## src/rtl/cp0_pkg.sv

```systemverilog
// Shared CP0 constants: register indices, exception codes, bit positions.
// Also holds the EPC victim-address helper used by the exception unit.
package cp0_pkg;

    localparam logic [4:0] CP0_SR    = 5'd12;
    localparam logic [4:0] CP0_CAUSE = 5'd13;
    localparam logic [4:0] CP0_EPC   = 5'd14;
    localparam logic [4:0] CP0_PRID  = 5'd15;

    localparam logic [4:0] EXC_INT     = 5'd0;
    localparam logic [4:0] EXC_ADEL    = 5'd4;
    localparam logic [4:0] EXC_ADES    = 5'd5;
    localparam logic [4:0] EXC_SYSCALL = 5'd8;
    localparam logic [4:0] EXC_RI      = 5'd10;
    localparam logic [4:0] EXC_OV      = 5'd12;

    localparam int SR_IE      = 0;
    localparam int SR_EXL     = 1;
    localparam int CAUSE_BD   = 31;
    localparam int IM_BASE    = 10;
    localparam int EXCCODE_LO = 2;

    // Delay-slot victims restart at the branch, and EPC is word aligned.
    function automatic logic [31:0] victim_pc(input logic [31:0] pc,
                                              input logic        bd);
        logic [31:0] p;
        p = bd ? (pc - 32'd4) : pc;
        return {p[31:2], 2'b00};
    endfunction

endpackage

```

## src/rtl/cp0_exc_arb.sv

```systemverilog
// Interrupt / exception arbitration for CP0.
// Interrupts win over synchronous exceptions; nothing fires while EXL=1.
module cp0_exc_arb
    import cp0_pkg::*;
#(
    parameter int NUM_HWINT = 6
) (
    input  logic [NUM_HWINT-1:0] ip_i,
    input  logic [NUM_HWINT-1:0] im_i,
    input  logic                 ie_i,
    input  logic                 exl_i,
    input  logic [4:0]           exccode_i,
    output logic                 req_o,
    output logic [4:0]           code_o
);

    logic int_req;
    logic exc_req;

    // Request terms and the ExcCode to record when a request is taken.
    always_comb begin
        int_req = ie_i & ~exl_i & (|(ip_i & im_i));
        exc_req = ~exl_i & (exccode_i != 5'd0);
        req_o   = int_req | exc_req;
        code_o  = int_req ? EXC_INT : exccode_i;
    end

endmodule

```

## src/rtl/cp0_exc_unit.sv

```systemverilog
// CP0 exception and interrupt unit at the M stage.
// Holds SR/Cause/EPC/PRId and raises a one-cycle redirect request.
module cp0_exc_unit
    import cp0_pkg::*;
#(
    parameter int          NUM_HWINT = 6,
    parameter logic [31:0] EXC_ENTRY = 32'h0000_4180,
    parameter logic [31:0] PRID      = 32'h2022_0707
) (
    input  logic                 clk,
    input  logic                 reset,
    input  logic [31:0]          m_pc,
    input  logic [4:0]           m_exccode,
    input  logic                 m_bd,
    input  logic [NUM_HWINT-1:0] hwint,
    input  logic                 we,
    input  logic [4:0]           a1,
    input  logic [4:0]           a2,
    input  logic [31:0]          wd,
    input  logic                 eret,
    output logic [31:0]          rd,
    output logic                 req,
    output logic [31:0]          exc_pc,
    output logic [31:0]          epc_out
);

    localparam logic NORMAL  = 1'b0;
    localparam logic HANDLER = 1'b1;

    logic [NUM_HWINT-1:0] im_q, im_d;
    logic [NUM_HWINT-1:0] ip_q, ip_d;
    logic                 ie_q, ie_d;
    logic                 exl_q, exl_d;
    logic                 bd_q, bd_d;
    logic [4:0]           code_q, code_d;
    logic [31:0]          epc_q, epc_d;

    logic [4:0]           arb_code;
    logic [31:0]          sr_w;
    logic [31:0]          cause_w;

    cp0_exc_arb #(
        .NUM_HWINT (NUM_HWINT)
    ) u_arb (
        .ip_i      (ip_q),
        .im_i      (im_q),
        .ie_i      (ie_q),
        .exl_i     (exl_q),
        .exccode_i (m_exccode),
        .req_o     (req),
        .code_o    (arb_code)
    );

    // Next state: a taken request kills the victim's mtc0/eret.
    always_comb begin
        ip_d   = hwint;
        im_d   = im_q;
        ie_d   = ie_q;
        exl_d  = exl_q;
        bd_d   = bd_q;
        code_d = code_q;
        epc_d  = epc_q;
        if (req) begin
            exl_d  = HANDLER;
            bd_d   = m_bd;
            code_d = arb_code;
            epc_d  = victim_pc(m_pc, m_bd);
        end else begin
            if (eret) begin
                exl_d = NORMAL;
            end
            if (we) begin
                case (a2)
                    CP0_SR: begin
                        im_d  = wd[IM_BASE +: NUM_HWINT];
                        exl_d = wd[SR_EXL];
                        ie_d  = wd[SR_IE];
                    end
                    CP0_EPC: epc_d = wd;
                    default: ;
                endcase
            end
        end
    end

    // CP0 register state with synchronous reset.
    always_ff @(posedge clk) begin
        if (reset) begin
            im_q   <= '0;
            ip_q   <= '0;
            ie_q   <= 1'b0;
            exl_q  <= NORMAL;
            bd_q   <= 1'b0;
            code_q <= 5'd0;
            epc_q  <= 32'd0;
        end else begin
            im_q   <= im_d;
            ip_q   <= ip_d;
            ie_q   <= ie_d;
            exl_q  <= exl_d;
            bd_q   <= bd_d;
            code_q <= code_d;
            epc_q  <= epc_d;
        end
    end

    // Architectural views of SR and Cause, unused bits read as zero.
    always_comb begin
        sr_w                        = 32'd0;
        sr_w[IM_BASE +: NUM_HWINT]  = im_q;
        sr_w[SR_EXL]                = exl_q;
        sr_w[SR_IE]                 = ie_q;
        cause_w                     = 32'd0;
        cause_w[CAUSE_BD]           = bd_q;
        cause_w[IM_BASE +: NUM_HWINT] = ip_q;
        cause_w[EXCCODE_LO +: 5]    = code_q;
    end

    // mfc0 read mux, no write-through bypass.
    always_comb begin
        case (a1)
            CP0_SR:    rd = sr_w;
            CP0_CAUSE: rd = cause_w;
            CP0_EPC:   rd = epc_q;
            CP0_PRID:  rd = PRID;
            default:   rd = 32'd0;
        endcase
    end

    assign exc_pc  = EXC_ENTRY;
    assign epc_out = epc_q;

endmodule

```

## config.mk

```make
export PLATFORM = asap7
export DESIGN_NAME = cp0_exc_unit
export DESIGN_NICKNAME = d
export VERILOG_FILES = /design/src/rtl/cp0_pkg.sv /design/src/rtl/cp0_exc_arb.sv /design/src/rtl/cp0_exc_unit.sv
export SDC_FILE = /design/constraint.sdc
export NUM_CORES = 1
export LEC_CHECK = 0
export BUFFER_PORTS_ARGS = -buffer_cell BUFx2_ASAP7_75t_R
export CORE_ASPECT_RATIO = 1.5
export CORE_MARGIN = 1.2
export CORE_UTILIZATION = 35
export CORNER = BC
export CTS_BUF_LIST = BUFx16f_ASAP7_75t_R
export DETAILED_ROUTE_END_ITERATION = 8
export PLACE_DENSITY = 0.68
export SYNTH_ARGS = -nofsm -noshare
export SYNTH_HDL_FRONTEND = slang
export SYNTH_SLANG_ARGS = --single-unit
```

## constraint.sdc

```tcl
# times in ps, capacitances in fF
create_clock -name clk -period 235 [get_ports clk]
set_input_delay 47 -clock clk [delete_from_list [all_inputs] [get_ports clk]]
set_output_delay 47 -clock clk [all_outputs]
set_load 10 [all_outputs]
```

# ---- Word-level counts from Yosys, hierarchy flattened
# Cells that the tools add are included.
dict set report totals {
  out_inout_bits 97
  register_bits 52
  word_cells 40
  inputBits 90
}
dict set report classes {
  n_addsub 1
  n_reduce_logical 8
  n_bitwise 7
  n_eq_ne 6
  n_mux 10
}
# cell n
set ops {}
lappend ops {{$mux W32} 4}
lappend ops {{$pmux W32 S4} 1}
lappend ops {{$sub A32 B3 Y32 const B} 1}
lappend ops {{$eq A5 B4 Y1 const B} 6}
lappend ops {{$and A6 B6 Y6} 1}
lappend ops {{$reduce_or A6 Y1} 1}
lappend ops {{$mux W5} 1}
lappend ops {{$reduce_bool A5 Y1} 1}
lappend ops {{$mux W1} 4}
lappend ops {{$reduce_and A2 Y1} 2}
lappend ops {{$reduce_bool A2 Y1} 2}
lappend ops {{$and A1 B1 Y1} 3}
lappend ops {{$reduce_and A3 Y1} 1}
lappend ops {{$not A1 Y1} 2}
lappend ops {{$reduce_or A2 Y1} 1}
lappend ops {{$or A1 B1 Y1} 1}

# ---- Depth between registers and ports, before layout
# Gate-level depths: netlist of the first run.
dict set report depth {
  ltp_word 6
  depth_mapped 7
  depth_no_buf 6
}

# ---- By module
# A second synthesis of the first run with hierarchy kept.
dict set report unflattened {
  cells_unflattened 461
  hier_area_um2 54.821
}
# module seq_area_each_um2 cells_each n_inst area_each_um2
set by_module_without_submodules {}
lappend by_module_without_submodules {cp0_exc_unit 15.163 447 1 53.334}
lappend by_module_without_submodules {cp0_exc_arb 0.000 14 1 1.487}

# ---- Worst setup path after synthesis of the first run
# OpenSTA, ideal clock, no wires.
dict set report synth_timing {
  path_kind {input to output}
  from {in m_exccode[4]}
  to {out req}
  cell_stages 5
  required_ps 188.0
  arrival_ps 180.9
  path_buffers 1
  setup_slack_ps 7.1
  cell_sequence {OR5x1 -> NAND2x2 -> OA21x2 -> INVx2 -> BUFx2}
}
dict set report synth_between {
  elab_chain_cells 3
}
# element line_no
set synth_lines {}
lappend synth_lines {{start, declared} cp0_exc_unit.sv:13} ;# input logic [4:0] m_exccode,
lappend synth_lines {{$reduce_bool A5 Y1} cp0_exc_arb.sv:23} ;# exc_req = ~exl_i & (exccode_i != 5'd0);
lappend synth_lines {{$and A1 B1 Y1} cp0_exc_arb.sv:23}
lappend synth_lines {{$or A1 B1 Y1} cp0_exc_arb.sv:24} ;# req_o = int_req | exc_req;
lappend synth_lines {{end, declared} cp0_exc_unit.sv:22} ;# output logic req,
# No other way between the ends.

# ---- Worst setup path after layout of the first run
dict set report layout_timing {
  from {in a1[4]}
  to {out rd[23]}
}
dict set report layout_between {
  elab_chain_cells 2
  elab_cells_between_ends 5
  classes_between {eq/ne (4); mux (1)}
}
# element line_no
set layout_lines {}
lappend layout_lines {{start, declared} cp0_exc_unit.sv:17} ;# input logic [4:0] a1,
lappend layout_lines {{$eq A5 B4 Y1} cp0_exc_unit.sv:121} ;# case (a1)
lappend layout_lines {{$pmux W32 S4 *} cp0_exc_unit.sv:121}
lappend layout_lines {{end, declared} cp0_exc_unit.sv:21} ;# output logic [31:0] rd,
# Mark *: on every way between the ends. The rest lies on a longest branch, timed or not.

==> results by group, run 1 <==
Setup path
  – Worst endpoint data arrival time: roughly 180 ps
  – Worst setup SP type: input port
  – CP Buf/Inv Count: 4
  – Worst Setup Path Type: in2out
  – Kind of cell adding the most delay to the critical path: simple AND/OR/NAND/NOR gates
  – Max incr delay on CP: 26 ps
  – Series of cell instances along the critical path: BUFx2, INVx1, AND3x1, AND2x2, BUFx6f, AND3x1, BUFx2
  – Library cell contributing the largest single delay on the critical path: BUFx2_ASAP7_75t_R
  – Required time of the critical path: 188 ps
  – Endpoint type of the worst setup path: output pin
  – Worst-path fanout max: 12

Clock network
  – TritonCTS clock tree: done
  – Max Root-Sink Buffers: 2
  – Root Driver: BUFx16f_ASAP7_75t_R
  – Clock slew seen by the registers of the worst setup and hold paths: between 9 and 10 ps
  – Post-cts hold buffer count: 0
  – Total CTS buffers: 5
  – Depth of the CTS H-tree: 2
  – Clk Latency, worst-skew pair: ~32 ps
  – CTS sink count: between 50 and 60
  – Post-CTS Repair Setup Buffers: 0

Synthesis
  – Post-synthesis cell count: approximately 430
  – Unique masters post-synth: 34
  – Leading cell types by total area after synthesis: DFFHQNx1_ASAP7_75t_R 28%, AOI211x1_ASAP7_75t_R 9.0%, OA211x2_ASAP7_75t_R 8.8%
  – Total number of yosys warnings: 1
  – Mapped Area: roughly 54 um^2
  – Synthesized area per cell: approximately 0.13 um^2
  – Top cell type by total area after synthesis: DFFHQNx1_ASAP7_75t_R
  – Most instantiated cells after synthesis: 56 x BUFx2_ASAP7_75t_R, 52 x DFFHQNx1_ASAP7_75t_R, 44 x NAND2x1_ASAP7_75t_R, 41 x INVx1_ASAP7_75t_R, 41 x OA211x2_ASAP7_75t_R
  – Synth Flop Type: DFFHQNx1_ASAP7_75t_R
  – Number of synthesized register bits: 52
  – Top-count cell post-synth: BUFx2_ASAP7_75t_R
  – Post-synth ARST share: 0%
  – Fraction of the yosys area taken by sequential cells: between 20 and 30%
  – Synth top area share: between 20 and 30%

Detailed routing
  – Count of vias placed by the detailed router: 4,617
  – Post-Route WL: roughly 1500 um
  – Vias/cell: 6.62
  – Length of routed wiring on M2: roughly 520 um
  – DRC violation count after routing: 0
  – Post-route antenna net violation count: 0
  – Routed M3 length: about 760 um
  – Wire length on M4: ~120 um
  – Wire length per cell: 2.19 um
  – DR pass1 iterations: 4
  – DRT iter0 DRCs: 86

Timing
  – Final worst path period need: around 230 ps
  – Worst slew pin tran: roughly 92 ps
  – Worst setup margin: 5.68 ps
  – Share of the clock period used by the worst path: between 90% and 100%
  – Fin. max-slew vios: 0
  – Setup clock skew after layout: 2.24 ps
  – Summed negative setup slack over all endpoints: 0 ps
  – Number of endpoints with negative hold slack in the final report: 0
  – Worst rel slew slack: 71.4%
  – Highest Clock Rate: approximately 4.4 GHz
  – Setup repair after global routing missed its margin: false
  – Final number of setup-violating endpoints: 0

GRT
  – Pin count of the biggest net entering global routing: 34
  – Overall track demand over capacity in global routing: under 10%
  – Grt ovf: 0
  – Global-route wire length before repair: between 2000 and 2500 um
  – Number of global-route vias before repair: 4,602

Pwr
  – Power Density: roughly 16,000 nW/um^2
  – VDD IR-drop max: between 0.006 and 0.007 V
  – Pwr Total: 0.00109 W
  – Leakage component of the power: between 40 and 50 nW

Floorplanning
  – Die Wd: 12.6 um
  – CORE AREA: about 150 um^2
  – Count of pins on the block boundary: ~190
  – Starting density of the core: 35.6%
  – Die ar.: roughly 220 um^2
  – Number of rows in the core area: between 50 and 60
  – Die Y-Extent: 17.7 um

Final layout
  – Share of cells above drive strength 1: 50.8%
  – Post-Route Utilization: 45.7%
  – Number of fill cells: ~810
  – Final-stage net count: slightly below 700
  – Antenna cells: 0
  – Final design instance area without fill: between 60 and 70 um^2
  – Synthesis-to-finish area growth: 28.2%

Run status
  – Outcome: complete, no violations

Place
  – Count of port buffers added during placement: 152
  – Worst Setup Slack post-DPL: 0.365 ps
  – Final estimated routing congestion in global placement: ~0.57
  – Cell area reported after detailed placement: about 68 um^2
  – HPWL reported at the end of detailed placement: 1250 um

Worst hold path
  – Class of the worst hold path: in2reg

Run
  – Number of maximum-capacitance constraint violations: 0
-- logic make-up (layout without fill, tap and decap cells) --
| group | count (synthesis) | in the layout | synth area share (%) |
|---|---|---|---|
| flops | 52 | 52 | 27.9 |
| compound gates | 117 | 117 | 29.0 |
| other cells | 2 | 32 | 0.161 |
| buf+inv | 100 | 221 | 11.7 |
| xor+xnor | 26 | 26 | 7.69 |
| simple gates | 137 | 137 | 23.6 |
-- layout make-up --
type	instances	area (um^2)	share of cell area, %
Inverter	42	1.85	2.65
Tap cell	112	3.27	4.68
Clock inverter	1	0.0583	0.0836
Sequential cell	52	15.2	21.7
Tie cell	32	1.40	2.01
Clock buffer	6	1.92	2.76
Multi-Input combinational cell	280	33.1	47.4
Timing Repair Buffer	172	13.1	18.7
-- registers in the layout, summed over array words and instances (netlist names) --
| signal | count |
|---|---|
| epc_out | 32 |
| im_q | 6 |
| ip_q | 6 |
| code_q | 5 |
| bd_q | 1 |
| exl_q | 1 |
| ie_q | 1 |
-- report_power, final --
group          switching, W  internal [W]
combinational      0.000221      0.000120
sequential        0.0000218      0.000366
clock              0.000131      0.000234
total              0.000373      0.000719
-- per-stage QoR --
step,hold WS (ps),instances
after global placement,53.1,690
after detailed placement,53.1,690
final,26.1,697
after floorplan,49.2,464
after global routing,24.8,697
after CTS,25.0,697
-- repair_timing --
item | 4_1_cts | 5_1_grt
setup endpoints to repair | 0 | 1
gates resized for setup | 0 | 1
endpoints found under the hold margin | 0 | 0
-- layer usage --
layer,vias up,GRT usage (%)
M1,1777,-
M2,2391,15.4
M3,329,17.2
M4,118,2.24
M5,2,4.40
M6,0,0
M7,-,0
-- final timing paths --
kind	slack [ps]	start	depth (start not counted)	endpoint
setup / recovery	6	a1[4]	7	rd[23]
setup reg to reg	41	im_q[2]	6	epc_out[18]
hold / removal	26	hwint[4]	2	ip_q[4]
hold reg to reg	54	epc_out[25]	2	epc_out[25]
-- layout by cell type (no fill, tap or decap) --
master                instances
INVx2_ASAP7_75t_R             2
AO21x1_ASAP7_75t_R            7
BUFx3_ASAP7_75t_R            16
OR4x2_ASAP7_75t_R             2
XNOR2x2_ASAP7_75t_R           3
BUFx16f_ASAP7_75t_R           6
NAND2x2_ASAP7_75t_R           2
TIELOx1_ASAP7_75t_R          29
AND2x2_ASAP7_75t_R           15
OAI22x1_ASAP7_75t_R          14
OR2x2_ASAP7_75t_R             9
NOR3x1_ASAP7_75t_R            2
OA211x2_ASAP7_75t_R          41
BUFx6f_ASAP7_75t_R            4
NAND2x1_ASAP7_75t_R          43
OA31x2_ASAP7_75t_R            2
OR5x1_ASAP7_75t_R            10
AND5x2_ASAP7_75t_R            1
AO211x2_ASAP7_75t_R           1
AND3x1_ASAP7_75t_R           16
OA21x2_ASAP7_75t_R           12
OR3x2_ASAP7_75t_R             1
INVx1_ASAP7_75t_R            41
OR5x2_ASAP7_75t_R             1
AOI211x1_ASAP7_75t_R         28
OA22x2_ASAP7_75t_R            5
BUFx2_ASAP7_75t_R           152
DFFHQNx1_ASAP7_75t_R         52
TIEHIx1_ASAP7_75t_R           3
OR4x1_ASAP7_75t_R            16
XNOR2x1_ASAP7_75t_R           1
OR3x1_ASAP7_75t_R            12
OAI21x1_ASAP7_75t_R           7
NOR2x1_ASAP7_75t_R            7
XOR2x2_ASAP7_75t_R           22
(Power assumes the default switching activity.)
==> inputs of run 2 (changes only) <==
--- a/config.mk
+++ b/config.mk
@@ -5,6 +5,7 @@
 export SDC_FILE = /design/constraint.sdc
 export NUM_CORES = 1
 export LEC_CHECK = 0
+export ABC_CLOCK_PERIOD_IN_PS = 235
 export BUFFER_PORTS_ARGS = -buffer_cell BUFx2_ASAP7_75t_R
 export CORE_ASPECT_RATIO = 1.5
 export CORE_MARGIN = 1.2
@@ -13,6 +14,7 @@
 export CTS_BUF_LIST = BUFx16f_ASAP7_75t_R
 export DETAILED_ROUTE_END_ITERATION = 8
 export PLACE_DENSITY = 0.68
+export RECOVER_POWER = 50
 export SYNTH_ARGS = -nofsm -noshare
 export SYNTH_HDL_FRONTEND = slang
 export SYNTH_SLANG_ARGS = --single-unit
==> run 2 against run 1 <==
  * First-iteration DRC count did not move
  * Global-route usage did not move
  * Final cell count did not move
  * Routed wire length about the same
  * Worst setup slack hardly changed
  * Sequential share of layout area about the same
  * Largest cell class unchanged
==> results by group, run 2 (synthesis results as in run 1) <==
Pwr
  – Clock Power Share: 33.3% (about the same)
  – Pwr Total: 0.00109 W (about the same)
  – Internal portion of total power: 0.000719 W (about the same)
  – Switching pwr: 0.000373 W (about the same)
  – Part of the power in registers: 35.5% (about the same)
  – Power Density: 15,700 nW/um^2 (about the same)
  – Proportion of power drawn by combinational gates: 31.2% (about the same)
  – VDD IR-drop max: 0.00603 V (about the same)
  – Leakage component of the power: 41.8 nW (was 41.9 nW)
  – Switching Fraction: 34.2% (about the same)

Setup path
  – R2r worst-path depth: 6 (unchanged)
  – Worst setup SP type: input port (unchanged)
  – Worst endpoint data arrival time: 182 ps (about the same)
  – Slack of the worst reg-to-reg path: 41 ps (about the same)
  – Required time of the critical path: 188 ps (about the same)
  – Series of cell instances along the critical path: BUFx2, INVx1, AND3x1, AND2x2, BUFx6f, AND3x1, BUFx2 (unchanged)
  – R2r startpoint: im_q[2] (unchanged)
  – CP Buf/Inv Count: 4 (unchanged)
  – Worst-path fanout max: 12 (unchanged)
  – Kind of cell adding the most delay to the critical path: simple AND/OR/NAND/NOR gates (unchanged)
  – Destination of the worst register-to-register timing path: epc_out[18] (unchanged)
  – Max incr delay on CP: 26 ps (about the same)
  – Worst Setup Path Type: in2out (unchanged)
  – Library cell contributing the largest single delay on the critical path: BUFx2_ASAP7_75t_R (unchanged)
  – Endpoint type of the worst setup path: output pin (unchanged)

Final layout
  – Most common library cell in the layout ignoring fill and taps: BUFx2_ASAP7_75t_R (unchanged)
  – Number of fill cells: 809 (was 808)
  – Synthesis-to-finish area growth: 28.2% (about the same)
  – Commonest cells after routing, fill and taps aside: 153 x BUFx2_ASAP7_75t_R, 52 x DFFHQNx1_ASAP7_75t_R, 43 x NAND2x1_ASAP7_75t_R (was 152 x BUFx2_ASAP7_75t_R, 52 x DFFHQNx1_ASAP7_75t_R, 43 x NAND2x1_ASAP7_75t_R)
  – Final-stage net count: 675 (unchanged)
  – Flip-flop count of the largest register, all copies and words added: 32 (unchanged)
  – FF+latch area: 15.2 um^2 (unchanged)
  – Share of cells above drive strength 1: 50.8% (unchanged)
  – Footprint of the multi-input gates: 33.1 um^2 (unchanged)
  – Final design instance area without fill: 69.8 um^2 (about the same)
  – Antenna cells: 0 (unchanged)

Floorplanning
  – Starting density of the core: 35.6% (unchanged)
  – Die Wd: 12.6 um (unchanged)
  – Number of rows in the core area: 56 (unchanged)
  – Count of pins on the block boundary: 187 (unchanged)
  – Die Y-Extent: 17.7 um (unchanged)
  – CORE AREA: 153 um^2 (unchanged)
  – Die ar.: 222 um^2 (unchanged)

Detailed routing
  – DRC violation count after routing: 0 (unchanged)
  – Routed M3 length: 762 um (unchanged)
  – Post-Route WL: 1530 um (about the same)
  – DR pass1 iterations: 4 (unchanged)
  – Wire length per cell: 2.19 um (about the same)
  – Vias/cell: 6.63 (was 6.62)
  – Wire length on M4: 121 um (was 122 um)
  – Length of routed wiring on M2: 520 um (was 519 um)
  – Post-route antenna net violation count: 0 (unchanged)
  – DRT iter0 DRCs: 86 (unchanged)
  – Count of vias placed by the detailed router: 4,619 (was 4,617)

GRT
  – Number of global-route vias before repair: 4,602 (unchanged)
  – Pin count of the biggest net entering global routing: 34 (unchanged)
  – Global-route wire length before repair: 2340 um (unchanged)
  – Overall track demand over capacity in global routing: 8.07% (unchanged)
  – Grt ovf: 0 (unchanged)

Timing
  – Worst slew pin tran: 91.7 ps (unchanged)
  – Final worst path period need: 229 ps (about the same)
  – Highest Clock Rate: 4.36 GHz (about the same)
  – Final number of setup-violating endpoints: 0 (unchanged)
  – Worst hold slack: 26.1 ps (unchanged)
  – Summed negative setup slack over all endpoints: 0 ps (unchanged)
  – Setup clock skew after layout: 2.24 ps (unchanged)
  – Number of endpoints with negative hold slack in the final report: 0 (unchanged)
  – Worst rel slew slack: 71.4% (unchanged)
  – Setup repair after global routing missed its margin: false (unchanged)
  – Fin. max-slew vios: 0 (unchanged)
  – Share of the clock period used by the worst path: 97.6% (about the same)

Clock network
  – Post-cts hold buffer count: 0 (unchanged)
  – CTS sink count: 52 (unchanged)
  – Max Root-Sink Buffers: 2 (unchanged)
  – Depth of the CTS H-tree: 2 (unchanged)
  – Clock slew seen by the registers of the worst setup and hold paths: 10 ps (about the same)
  – Total CTS buffers: 5 (unchanged)
  – Clk Latency, worst-skew pair: 32 ps (about the same)
  – Root Driver: BUFx16f_ASAP7_75t_R (unchanged)
  – TritonCTS clock tree: done (unchanged)

Worst hold path
  – Instance count along the most critical hold path: 2 (unchanged)
  – Class of the worst hold path: in2reg (unchanged)
  – Critical hold path startpoint: hwint[4] (unchanged)
  – Worst-case hold path end point: ip_q[4] (unchanged)

Place
  – Count of port buffers added during placement: 152 (unchanged)
  – HPWL reported at the end of detailed placement: 1250 um (unchanged)
  – Cell area reported after detailed placement: 67.7 um^2 (unchanged)
  – Final estimated routing congestion in global placement: 0.569 (unchanged)

Run status
  – Outcome: complete, no violations (unchanged)

Run
  – Number of maximum-capacitance constraint violations: 0 (unchanged)
[run 2: changes by cell type in the layout (fill, tap and decap cells not counted)]
cell	change
BUFx3_ASAP7_75t_R	-1
BUFx2_ASAP7_75t_R	+1
[run 2: metrics by stage]
stage | util, % | setup slack [ps] | cells
2_1_floorplan | - | 7.15 | 464
3_3_place_gp | 44.4 | 0.665 | 690
3_5_place_dp | 44.4 | 0.365 | 690
4_1_cts | 45.7 | 3.21 | 697
5_1_grt | 45.7 | 1.27 | 697
6_report | 45.7 | 5.69 | 697
[run 2: how the worst max path moves through the flow]
stage / start / to / slack [ps] / cells after the start
global placement: m_pc[6] / epc_out[31] / 0.7 / 7
CTS: a1[4] / rd[31] / 3 / 7
detailed placement: m_pc[6] / epc_out[31] / 0.4 / 7
global route: a1[4] / rd[14] / 1 / 7
finish: a1[4] / rd[23] / 6 / 7
floorplan: m_exccode[4] / req / 7 / 5
[run 2: cell type report]
class,instances,area share [%]
Tie cell,32,2.01
Sequential cell,52,21.7
Clock buffer,6,2.76
Timing Repair Buffer,172,18.7
Inverter,42,2.65
Tap cell,112,4.68
Multi-Input combinational cell,280,47.4
Clock inverter,1,0.0836
[run 2: per-layer routing]
metal | share of wire (%) | GRT usage (%)
M2 | 34 | 15.4
M3 | 50 | 17.2
M4 | 7.9 | 2.24
M6 | 0 | 0
M5 | 7.9 | 4.40
M7 | 0 | 0
[run 2: timing repair]
item / 4_1_cts / 5_1_grt
setup buffers: 0 / 0
endpoints found under the setup margin: 0 / 1
endpoints found under the hold margin: 0 / 0
gates resized for setup: 0 / 1
[run 2: power by group through the flow]
stage	combinational [W]	clock, W	sequential, W
finish	0.000341	0.000364	0.000388
detailed placement	0.000340	0	0.000396
global placement	0.000339	0	0.000396
floorplan	0.000262	0	0.000390
global route	0.000352	0.000376	0.000389
CTS	0.000341	0.000366	0.000388
